[config.mk]
export PLATFORM = ihp-sg13g2
export DESIGN_NAME = uart_baud_gen_frac
export DESIGN_NICKNAME = d
export VERILOG_FILES = /design/src/rtl/uart_baud_gen_frac.sv
export SDC_FILE = /design/constraint.sdc
export NUM_CORES = 1
export LEC_CHECK = 0
export ABC_CLOCK_PERIOD_IN_PS = 3900
export BUFFER_PORTS_ARGS = -buffer_cell sg13g2_buf_2
export CAP_MARGIN = 20
export CORE_AREA = 17 17 103 148
export DETAILED_ROUTE_END_ITERATION = 12
export DIE_AREA = 0 0 120 165
export PLACE_DENSITY = 0.88
export SYNTH_ARGS = -nofsm -noshare
export SYNTH_HDL_FRONTEND = slang
export SYNTH_SLANG_ARGS = --single-unit
[constraint.sdc]
create_clock -name clk -period 3.9 [get_ports clk]
set_input_delay 0 -clock clk [delete_from_list [all_inputs] [get_ports clk]]
set_output_delay 0 -clock clk [all_outputs]
set_load 0.005 [all_outputs]
[src/rtl/uart_baud_gen_frac.sv]
// uart_baud_gen_frac: fractional oversample/bit tick generator with shadowed, tick-aligned divisor updates.
module uart_baud_gen_frac #(
  parameter int INT_W    = 16,
  parameter int FRAC_W   = 4,
  parameter int OSR      = 16,
  parameter int DEF_INT  = 27,
  parameter int DEF_FRAC = 2
) (
  input  logic                    clk,
  input  logic                    rstN,
  input  logic                    en,
  input  logic                    resync,
  input  logic [INT_W-1:0]        div_int,
  input  logic [FRAC_W-1:0]       div_frac,
  input  logic                    div_load,
  output logic                    cfg_pending,
  output logic                    cfg_err,
  output logic                    os_tick,
  output logic                    bit_tick,
  output logic [$clog2(OSR)-1:0]  os_idx
);
  localparam int IW = $clog2(OSR);
  logic [INT_W-1:0]  act_int, sh_int, cnt, lim;
  logic [FRAC_W-1:0] act_frac, sh_frac, acc;
  logic [FRAC_W:0]   sum;
  logic              cy, wrap, apply, load_ok;
  assign sum      = {1'b0, acc} + {1'b0, act_frac};
  assign cy       = sum[FRAC_W];
  assign lim      = act_int - INT_W'(1) + INT_W'(cy);
  assign os_tick  = rstN & en & ~resync & (cnt == lim);
  assign wrap     = os_idx == IW'(OSR - 1);
  assign bit_tick = os_tick & wrap;
  assign apply    = cfg_pending & (os_tick | resync | ~en);
  assign load_ok  = div_load & (div_int != '0);
  // apply reads the pre-load shadow, so a same-cycle load stays pending
  always_ff @(posedge clk) begin
    if (!rstN) begin
      act_int     <= INT_W'(DEF_INT);
      act_frac    <= FRAC_W'(DEF_FRAC);
      sh_int      <= INT_W'(DEF_INT);
      sh_frac     <= FRAC_W'(DEF_FRAC);
      cnt         <= '0;
      acc         <= '0;
      os_idx      <= '0;
      cfg_pending <= 1'b0;
      cfg_err     <= 1'b0;
    end else begin
      cfg_err     <= div_load & (div_int == '0);
      cfg_pending <= load_ok | (cfg_pending & ~apply);
      if (load_ok) begin
        sh_int  <= div_int;
        sh_frac <= div_frac;
      end
      if (apply) begin
        act_int  <= sh_int;
        act_frac <= sh_frac;
      end
      if (resync) begin
        cnt    <= '0;
        acc    <= '0;
        os_idx <= '0;
      end else if (os_tick) begin
        cnt    <= '0;
        acc    <= sum[FRAC_W-1:0];
        os_idx <= wrap ? '0 : os_idx + IW'(1);
      end else if (en) begin
        cnt <= cnt + INT_W'(1);
      end
    end
  end
endmodule

==> results of run 1 <==
[metrics by stage]
step | instances | utilization, % | hold slack (ns) | total power [W]
global placement | 497 | 68.1 | 0.182 | 0.00102
detailed placement | 497 | 68.1 | 0.186 | 0.00102
global route | 560 | 77.1 | 0.0715 | 0.00161
CTS | 560 | 77.1 | 0.0601 | 0.00156
floorplan | 466 | - | 0.106 | 0.000999
finish | 560 | 77.1 | 0.0800 | 0.00156
[final cells by class]
cell class	instances	area [sq um]	share of cell area, %
Clock buffer	17	392	4.63
Sequential cell	66	3230	38.2
Inverter	17	92.5	1.09
Tie cell	66	479	5.65
Timing Repair Buffer	86	973	11.5
Multi-Input combinational cell	294	3230	38.1
Clock inverter	14	76.2	0.900
[placed cells by master (no fill, tap or decap), types with 16 or more instances in the layout]
cell / netlist / routed
dfrbpq_1: 66 / 66
tiehi: 1 / 66
and2_1: 42 / 42
nor2_1: 38 / 38
mux2_1: 33 / 33
dlygate4sd3_1: 0 / 32
buf_2: 2 / 32
inv_1: 17 / 31
nand2_1: 27 / 27
buf_1: 14 / 22
a21oi_1: 20 / 20
xnor2_1: 18 / 18
xor2_1: 17 / 17
o21ai_1: 16 / 16
buf_8: 3 / 16
[report_power, final]
group / internal [W] / switching [W]
Combinational: 0.0000536 / 0.0000495
Sequential: 0.000925 / 0.00000920
Clock: 0.000319 / 0.000203
Total: 0.00130 / 0.000262
[flip-flops by register name (all words and copies together) (netlist names)]
signal,count
acc,4
cnt,16
os_idx,4
cfg_pending,1
sh_frac,4
act_frac,4
act_int,16
cfg_err,1
sh_int,16
[repair_timing]
item	CTS	global route
hold buffers	32	0
endpoints found under the hold margin	31	0
resized for setup	0	0
[kinds of logic (layout without fill, tap and decap cells)]
kind of cell	after synthesis	count (layout)	share of synthesized area, %
mux	33	33	8.80
xor+xnor	35	35	7.46
buf+inv	40	134	5.01
compound gates	45	45	6.50
other cells	1	66	0.107
simple gates	181	181	24.6
flops	66	66	47.5
[routing by layer]
layer | GRT usage, % | vias to the layer above
Metal1 | - | 1647
Metal5 | 0 | -
Metal2 | 29.7 | 1542
Metal4 | 1.15 | 6
Metal3 | 11.7 | 174
[worst max-delay path by stage]
stage,endpoint,slack [ns],cells after the start
after floorplan,act_int[0],2.12,12
after global placement,act_int[0],1.27,13
after detailed placement,act_int[4],1.11,13
after CTS,act_int[4],1.05,13
after global routing,act_int[1],0.71,13
final,act_int[6],0.98,13
[critical path, stage by stage (launching register included)]
cell and delay, ns:
dfrbpq_1 0.21, a22oi_1 0.13, o21ai_1 0.14, a221oi_1 0.33
buf_1 0.21, buf_1 0.16, nand2_1 0.08, xnor2_1 0.10
nor4_1 0.18, nand4_1 0.28, a21oi_2 0.27, buf_1 0.23
buf_1 0.25, mux2_1 0.22
==> results_dict.tcl, run 1 <==
set metrics [dict create \
    yosys_warnings 1 \
    htree_levels 4 \
    r2r_cells 13 \
    wl_metal2_mm 7.62 \
    drc 0 \
    grt_max_degree 17 \
    antenna_left 0 \
    cp.required_ns 4.11 \
    dieArea_sq_mm 0.0198 \
    hpwlAfterDp_mm 8.75 \
    ir_worst_vdd_mv 1.81 \
    endpoint_kind "flop" \
    wl_metal3_mm 4.38 \
    first_pass_iters 5 \
    synth_area_per_cell_sq_um 17.0 \
    wl_per_cell_um 23.9 \
    crit_start "act_frac[1]" \
    drt_iter0_markers 298 \
    tightest_slew_ns 0.326 \
    cts_setup_buffers 0 \
    fin_area_sq_mm 0.00847 \
    metal4WireLength_mm 1.34 \
    max_cap_viol_count 0 \
    clk_pin_slew_ns 0.03 \
    ios 33 \
    first_global_vias 3229 \
    worst-setup-path-type "reg -> reg" \
    hold_depth 4 \
    ys_seq_area_share_pct 47.5 \
    maxSlewViolCount 0 \
    diodes 0 \
    overflow 0 \
    synth.area.top_cells "dfrbpq_1 (47%), mux2_1 (8.8%), and2_1 (5.6%)" \
    hold_class "in -> reg" \
    fmax_mhz 342 \
    rows 34 \
    vias 3369 \
    power_density_mw_per_mm2 184 \
    hold_viol_final 0 \
    syn2layout_area_growth_pct 24.4 \
    gp_congestion 0.509 \
    dpl_cell_area_sq_mm 0.00748 \
    r2r_start "act_frac[1]" \
    start_util_pct 62.0 \
    yosysMostFrequentCell "dfrbpq_1" \
    p_leak_nw 227 \
    hp-start "div_load" \
    clock_sinks 66 \
    syn_area_sq_mm 0.00681 \
    setup-violations-final 0 \
    synth_ff_type "dfrbpq_1" \
    yosysTopAreaCellShare_pct 47.5 \
    syn_inst 401 \
    port_buffers 32 \
    violations "max-fanout violations" \
    period_minus_slack_ns 2.92 \
    slew_headroom_pct 87.0 \
    clock_latency_ns 0.33 \
    drv_fanout 1 \
    grt_pass1_wl_mm 21.7 \
    rsz0062_at_grt "false" \
    fin_setup_tns_ns 0 \
    core_sq_mm 0.0110 \
    place_worst_setup_slack_ns 1.11 \
    cts_buffers 17 \
    taps 0 \
    status "finished, violations left" \
    wirelength_mm 13.4 \
    fin_nets 573 \
    drive_gt1_share_pct 9.82 \
    die_h_um 165 \
    cts.path.max_buffers 2 \
    setup_slack_ns 0.978 \
    antenna_found_initial 0 \
    yosys.area.top_type "dfrbpq_1" \
    die_x_um 120 \
    holdPathEnd "sh_int[13]" \
    grtUsageTotal_pct 10.1 \
    fillers 395 \
    period_share_pct 74.9 \
    r2r_slack_ns 0.98 \
    ys_seq_elements 66 \
    finClkSkew_ns 0.00506 \
    routed.top_layer "Metal5" \
    arrival_ns 3.13 \
    critical_path.startpoint_type "flop" \
    synthTopCellsByCount "dfrbpq_1 (66), and2_1 (42), nor2_1 (38)" \
    r2r_end "act_int[6]" \
    cts_root_buf "buf_4" \
    avgViaCountPerCell 6.02 \
    yosysUniqueCellTypes 34 \
    cts_tree "done" \
    crit_fanout 8 \
]
Power figures use the tool's default switching activity.
==> run 2, diff against run 1 <==
==> config.mk (replaced) <==
export PLATFORM = ihp-sg13g2
export DESIGN_NAME = uart_baud_gen_frac
export DESIGN_NICKNAME = d
export VERILOG_FILES = /design/src/rtl/uart_baud_gen_frac.sv
export SDC_FILE = /design/constraint.sdc
export NUM_CORES = 1
export LEC_CHECK = 0
export ABC_CLOCK_PERIOD_IN_PS = 2900
export BUFFER_PORTS_ARGS = -buffer_cell sg13g2_buf_2
export CAP_MARGIN = 20
export CORE_AREA = 17 17 105 152
export DETAILED_ROUTE_END_ITERATION = 12
export DIE_AREA = 0 0 122 169
export PLACE_DENSITY = 0.84
export SYNTH_ARGS = -nofsm -noshare
export SYNTH_HDL_FRONTEND = slang
export SYNTH_SLANG_ARGS = --single-unit
==> constraint.sdc (replaced) <==
create_clock -name clk -period 2.9 [get_ports clk]
set_input_delay 0 -clock clk [delete_from_list [all_inputs] [get_ports clk]]
set_output_delay 0 -clock clk [all_outputs]
set_load 0.005 [all_outputs]
==> run 2 against run 1 <==
The run still ends with max-fanout violations unresolved. Combinational power rose by 28%. Critical path type is now reg -> out. Largest cell class unchanged. Critical path depth did not move. Non-clock buffer count fell by 2. Via count fell by 7.3%. Register-to-register slack got worse by 0.55 ns. Clock power rose by 35%.
==> results_dict.tcl, run 2 (same netlist as run 1, synthesis figures left out) <==
set metrics [dict create \
    p_leak_nw 251 \
    avgViaCountPerCell 5.60 \
    hold_buffers 30 \
    cts_tree "done" \
    violations "max-fanout violations" \
    drc 0 \
    slew_headroom_pct 88.2 \
    core_sq_mm 0.0116 \
    maxSlewViolCount 0 \
    cts_buffers 17 \
    cp.required_ns 2.90 \
    clk_pin_slew_ns 0.03 \
    taps 0 \
    die_h_um 169 \
    gp_congestion 0.505 \
    first_pass_iters 5 \
    fin_setup_tns_ns 0 \
    rsz0062_at_grt "false" \
    rows 35 \
    hpwlAfterDp_mm 8.24 \
    power_w 0.00209 \
    drive_gt1_share_pct 9.86 \
    grt_max_degree 17 \
    fin_nets 571 \
    antenna_found_initial 0 \
    fin_area_sq_mm 0.00844 \
    period_minus_slack_ns 2.68 \
    diodes 0 \
    critical_path.startpoint_type "flop" \
    cts_setup_buffers 0 \
    cts.path.max_buffers 2 \
    hold_viol_final 0 \
    ir_worst_vdd_mv 3.97 \
    start_util_pct 58.9 \
    crit_fanout 8 \
    period_share_pct 92.3 \
    tightest_slew_ns 0.296 \
    layout_common_cells "dfrbpq_1 (66), tiehi (66), and2_1 (42)" \
    grt_pass1_wl_mm 19.7 \
    wirelength_mm 11.9 \
    fmax_mhz 374 \
    htree_levels 4 \
    cts_resized 0 \
    status "finished, violations left" \
    die_x_um 122 \
    top_regs "act_int: 16 flops, cnt: 16 flops, sh_int: 16 flops" \
    drt_iter0_markers 230 \
    port_buffers 32 \
    first_global_vias 3049 \
    ios 33 \
    overflow 0 \
    antenna_left 0 \
    drv_fanout 1 \
    cts_root_buf "buf_4" \
    vias 3124 \
    arrival_ns 2.68 \
    wl_per_cell_um 21.3 \
    max_cap_viol_count 0 \
    clock_sinks 66 \
    clock_latency_ns 0.34 \
    finClkSkew_ns 0.00429 \
    power_density_mw_per_mm2 248 \
    endpoint_kind "primary output" \
    final_util_pct 73.0 \
    worst-setup-path-type "reg -> out" \
    dieArea_sq_mm 0.0206 \
    grtUsageTotal_pct 8.59 \
    setup-violations-final 0 \
    syn2layout_area_growth_pct 24.0 \
    dpl_cell_area_sq_mm 0.00748 \
    hold_class "in -> reg" \
]
[run 2: per-layer routing]
metal   routed length (um)  vias up  global-route usage (%)
Metal5                   0        -                       0
Metal1                   -     1652                       -
Metal2                7310     1381                    24.7
Metal3                4060       91                    10.6
Metal4                 534        0                   0.508
[run 2: area by class of cell]
class                           count  area [sq um]
Fill cell                         498          3120
Sequential cell                    66          3230
Clock buffer                       17           392
Multi-Input combinational cell    294          3230
Timing Repair Buffer               84           940
Clock inverter                     14          76.2
Tie cell                           66           479
Inverter                           17          92.5
[run 2: worst paths after layout]
| check | start | end | slack (ns) | cells after the start |
|---|---|---|---|---|
| setup / recovery | act_frac[1] | bit_tick | 0.22 | 13 |
| hold / removal | div_int[0] | sh_int[0] | 0.25 | 4 |
| setup reg to reg | act_frac[1] | act_int[7] | 0.43 | 11 |
| hold reg to reg | sh_int[0] | sh_int[0] | 0.32 | 2 |
[run 2: report_power, final]
group	switching [W]	internal [W]	total [W]
Sequential	0.0000118	0.00124	0.00126
Clock	0.000274	0.000430	0.000704
Combinational	0.0000608	0.0000716	0.000132
[run 2: critical path, cell delays in order, from the launching register on]
cell and delay (ns):
dfrbpq_1 0.21, a22oi_1 0.13, o21ai_1 0.12, a221oi_1 0.29, buf_1 0.22, a21oi_1 0.09, or4_1 0.17, a221oi_1 0.15
nand4_1 0.28, buf_1 0.21, buf_1 0.16, nor2_1 0.08, and4_1 0.17, buf_2 0.08
[run 2: per-stage QoR]
| stage | cells | hold slack, ns | setup WS (ns) |
|---|---|---|---|
| final | 558 | 0.245 | 0.224 |
| after global routing | 558 | 0.249 | 0.00601 |
| after CTS | 558 | 0.212 | 0.247 |
| after detailed placement | 497 | 0.174 | 0.489 |
| after global placement | 497 | 0.171 | 0.549 |
| after floorplan | 466 | 0.106 | 1.12 |
==> run 3, diff against run 2 <==
--- a/config.mk
+++ b/config.mk
@@ -11,7 +11,8 @@
 export CORE_AREA = 17 17 105 152
 export DETAILED_ROUTE_END_ITERATION = 12
 export DIE_AREA = 0 0 122 169
-export PLACE_DENSITY = 0.84
+export GPL_TIMING_DRIVEN = 0
+export PLACE_DENSITY_LB_ADDON = 0.05
 export SYNTH_ARGS = -nofsm -noshare
 export SYNTH_HDL_FRONTEND = slang
 export SYNTH_SLANG_ARGS = --single-unit
==> run 3 against run 2 <==
The flow still finishes with violations (max-fanout violations). Maximum frequency rose by 4.7%. Via count fell by 1.6%. Combinational power rose by 5%. Power fell by 0.19%. Die area did not move. Clock power fell by 1%. Critical endpoint unchanged. Largest cell class unchanged.
==> results_dict.tcl, run 3 (same netlist as run 1, synthesis figures left out) <==
set metrics [dict create \
    endpoint_kind "primary output" \
    drv_fanout 1 \
    die_h_um 169 \
    start_util_pct 58.9 \
    taps 0 \
    maxSlewViolCount 0 \
    rows 35 \
    overflow 0 \
    ir_worst_vdd_mv 2.08 \
    antenna_found_initial 0 \
    seqCellArea_sq_mm 0.00323 \
    period_share_pct 88.1 \
    hold_class "in -> reg" \
    r2r_start "act_frac[1]" \
    hp-start "div_int[6]" \
    cts_buffers 17 \
    clk_pin_slew_ns 0.03 \
    avgViaCountPerCell 5.41 \
    rsz0062_at_grt "false" \
    cts.path.max_buffers 2 \
    wl_per_cell_um 21.0 \
    crit_start "act_frac[1]" \
    die_x_um 122 \
    drc 0 \
    gp_congestion 0.486 \
    antenna_left 0 \
    drt_iter0_markers 172 \
    cp.required_ns 2.90 \
    core_sq_mm 0.0116 \
    status "finished, violations left" \
    final_util_pct 73.9 \
    ios 33 \
    multi_input_area_sq_mm 0.00323 \
    cts_tree "done" \
    clock_latency_ns 0.33 \
    fin_area_sq_mm 0.00854 \
    hold_slack_ns 0.226 \
    fillers 509 \
    hold_viol_final 0 \
    fin_nets 581 \
    first_pass_iters 4 \
    grtUsageTotal_pct 8.49 \
    slew_headroom_pct 89.3 \
    p_leak_nw 245 \
    power_density_mw_per_mm2 244 \
    period_minus_slack_ns 2.56 \
    finClkSkew_ns 0.00511 \
    cts_setup_buffers 0 \
    cts_root_buf "buf_4" \
    fin_setup_tns_ns 0 \
    port_buffers 30 \
    arrival_ns 2.56 \
    crit_fanout 8 \
    setup-violations-final 0 \
    grt_max_degree 17 \
    diodes 0 \
    worst-setup-path-type "reg -> out" \
    hpwlAfterDp_mm 9.14 \
    critical_path.startpoint_type "flop" \
    htree_levels 4 \
    syn2layout_area_growth_pct 25.5 \
    first_global_vias 2971 \
    fmax_mhz 391 \
    top_regs "act_int: 16 flops, cnt: 16 flops, sh_int: 16 flops" \
    wirelength_mm 11.9 \
    dpl_cell_area_sq_mm 0.00767 \
    layout_common_cells "dfrbpq_1 (66), tiehi (66), and2_1 (42)" \
    violations "max-fanout violations" \
    clock_sinks 66 \
    max_cap_viol_count 0 \
    dieArea_sq_mm 0.0206 \
    vias 3073 \
    tightest_slew_ns 0.267 \
    grt_pass1_wl_mm 19.1 \
    drive_gt1_share_pct 10.9 \
    r2r_slack_ns 0.45 \
]
-- run 3: repair_timing --
| item | in CTS | in global routing |
|---|---|---|
| hold buffers | 25 | 0 |
| resized for setup | 0 | 0 |
| endpoints found under the hold margin | 34 | 0 |
-- run 3: metal layers --
| metal | vias up | track usage (%) | part of all wire, % | wire [um] |
|---|---|---|---|---|
| Metal1 | 1668 | - | - | - |
| Metal2 | 1314 | 24.8 | 61 | 7230 |
| Metal3 | 91 | 10.4 | 34 | 4070 |
| Metal4 | 0 | 0.155 | 5.0 | 599 |
| Metal5 | - | 0 | 0 | 0 |
-- run 3: worst paths after layout --
| kind | end | cells past startpoint |
|---|---|---|
| worst max-delay path | bit_tick | 15 |
| worst min-delay path | sh_int[6] | 4 |
| worst max register to register | act_frac[1] | 14 |
| worst min register to register | sh_int[2] | 2 |
-- run 3: worst max-delay path, cell delays in order, from the launching register on --
cell	delay, ns
dfrbpq_1	0.20
a22oi_1	0.13
o21ai_1	0.11
a221oi_1	0.21
buf_2	0.15
buf_1	0.17
nand2_1	0.10
xnor2_1	0.11
nor4_1	0.20
nand4_1	0.17
buf_4	0.14
buf_4	0.09
buf_1	0.14
nor2_1	0.08
and4_1	0.17
buf_2	0.08
-- run 3: through the flow --
stage | worst slack (ns) | power, W | cells
2_1_floorplan | 1.12 | 0.00134 | 466
3_3_place_gp | 0.885 | 0.00137 | 496
3_5_place_dp | 0.480 | 0.00138 | 512
4_1_cts | 0.345 | 0.00210 | 568
5_1_grt | 0.0638 | 0.00216 | 568
6_report | 0.344 | 0.00209 | 568
-- run 3: cell type report --
cell class / instances / area share, %
Multi-Input combinational cell: 294 / 37.8
Timing Repair Buffer: 71 / 9.32
Clock inverter: 14 / 0.892
Sequential cell: 66 / 37.8
Inverter: 17 / 1.08
Clock buffer: 17 / 4.59
Buffer: 23 / 2.91
Tie cell: 66 / 5.61
-- run 3: power breakdown --
group | switching [W] | internal [W] | total, W
Combinational | 0.0000652 | 0.0000732 | 0.000138
Clock | 0.000267 | 0.000429 | 0.000696
Sequential | 0.00000934 | 0.00124 | 0.00125
Total | 0.000341 | 0.00175 | 0.00209
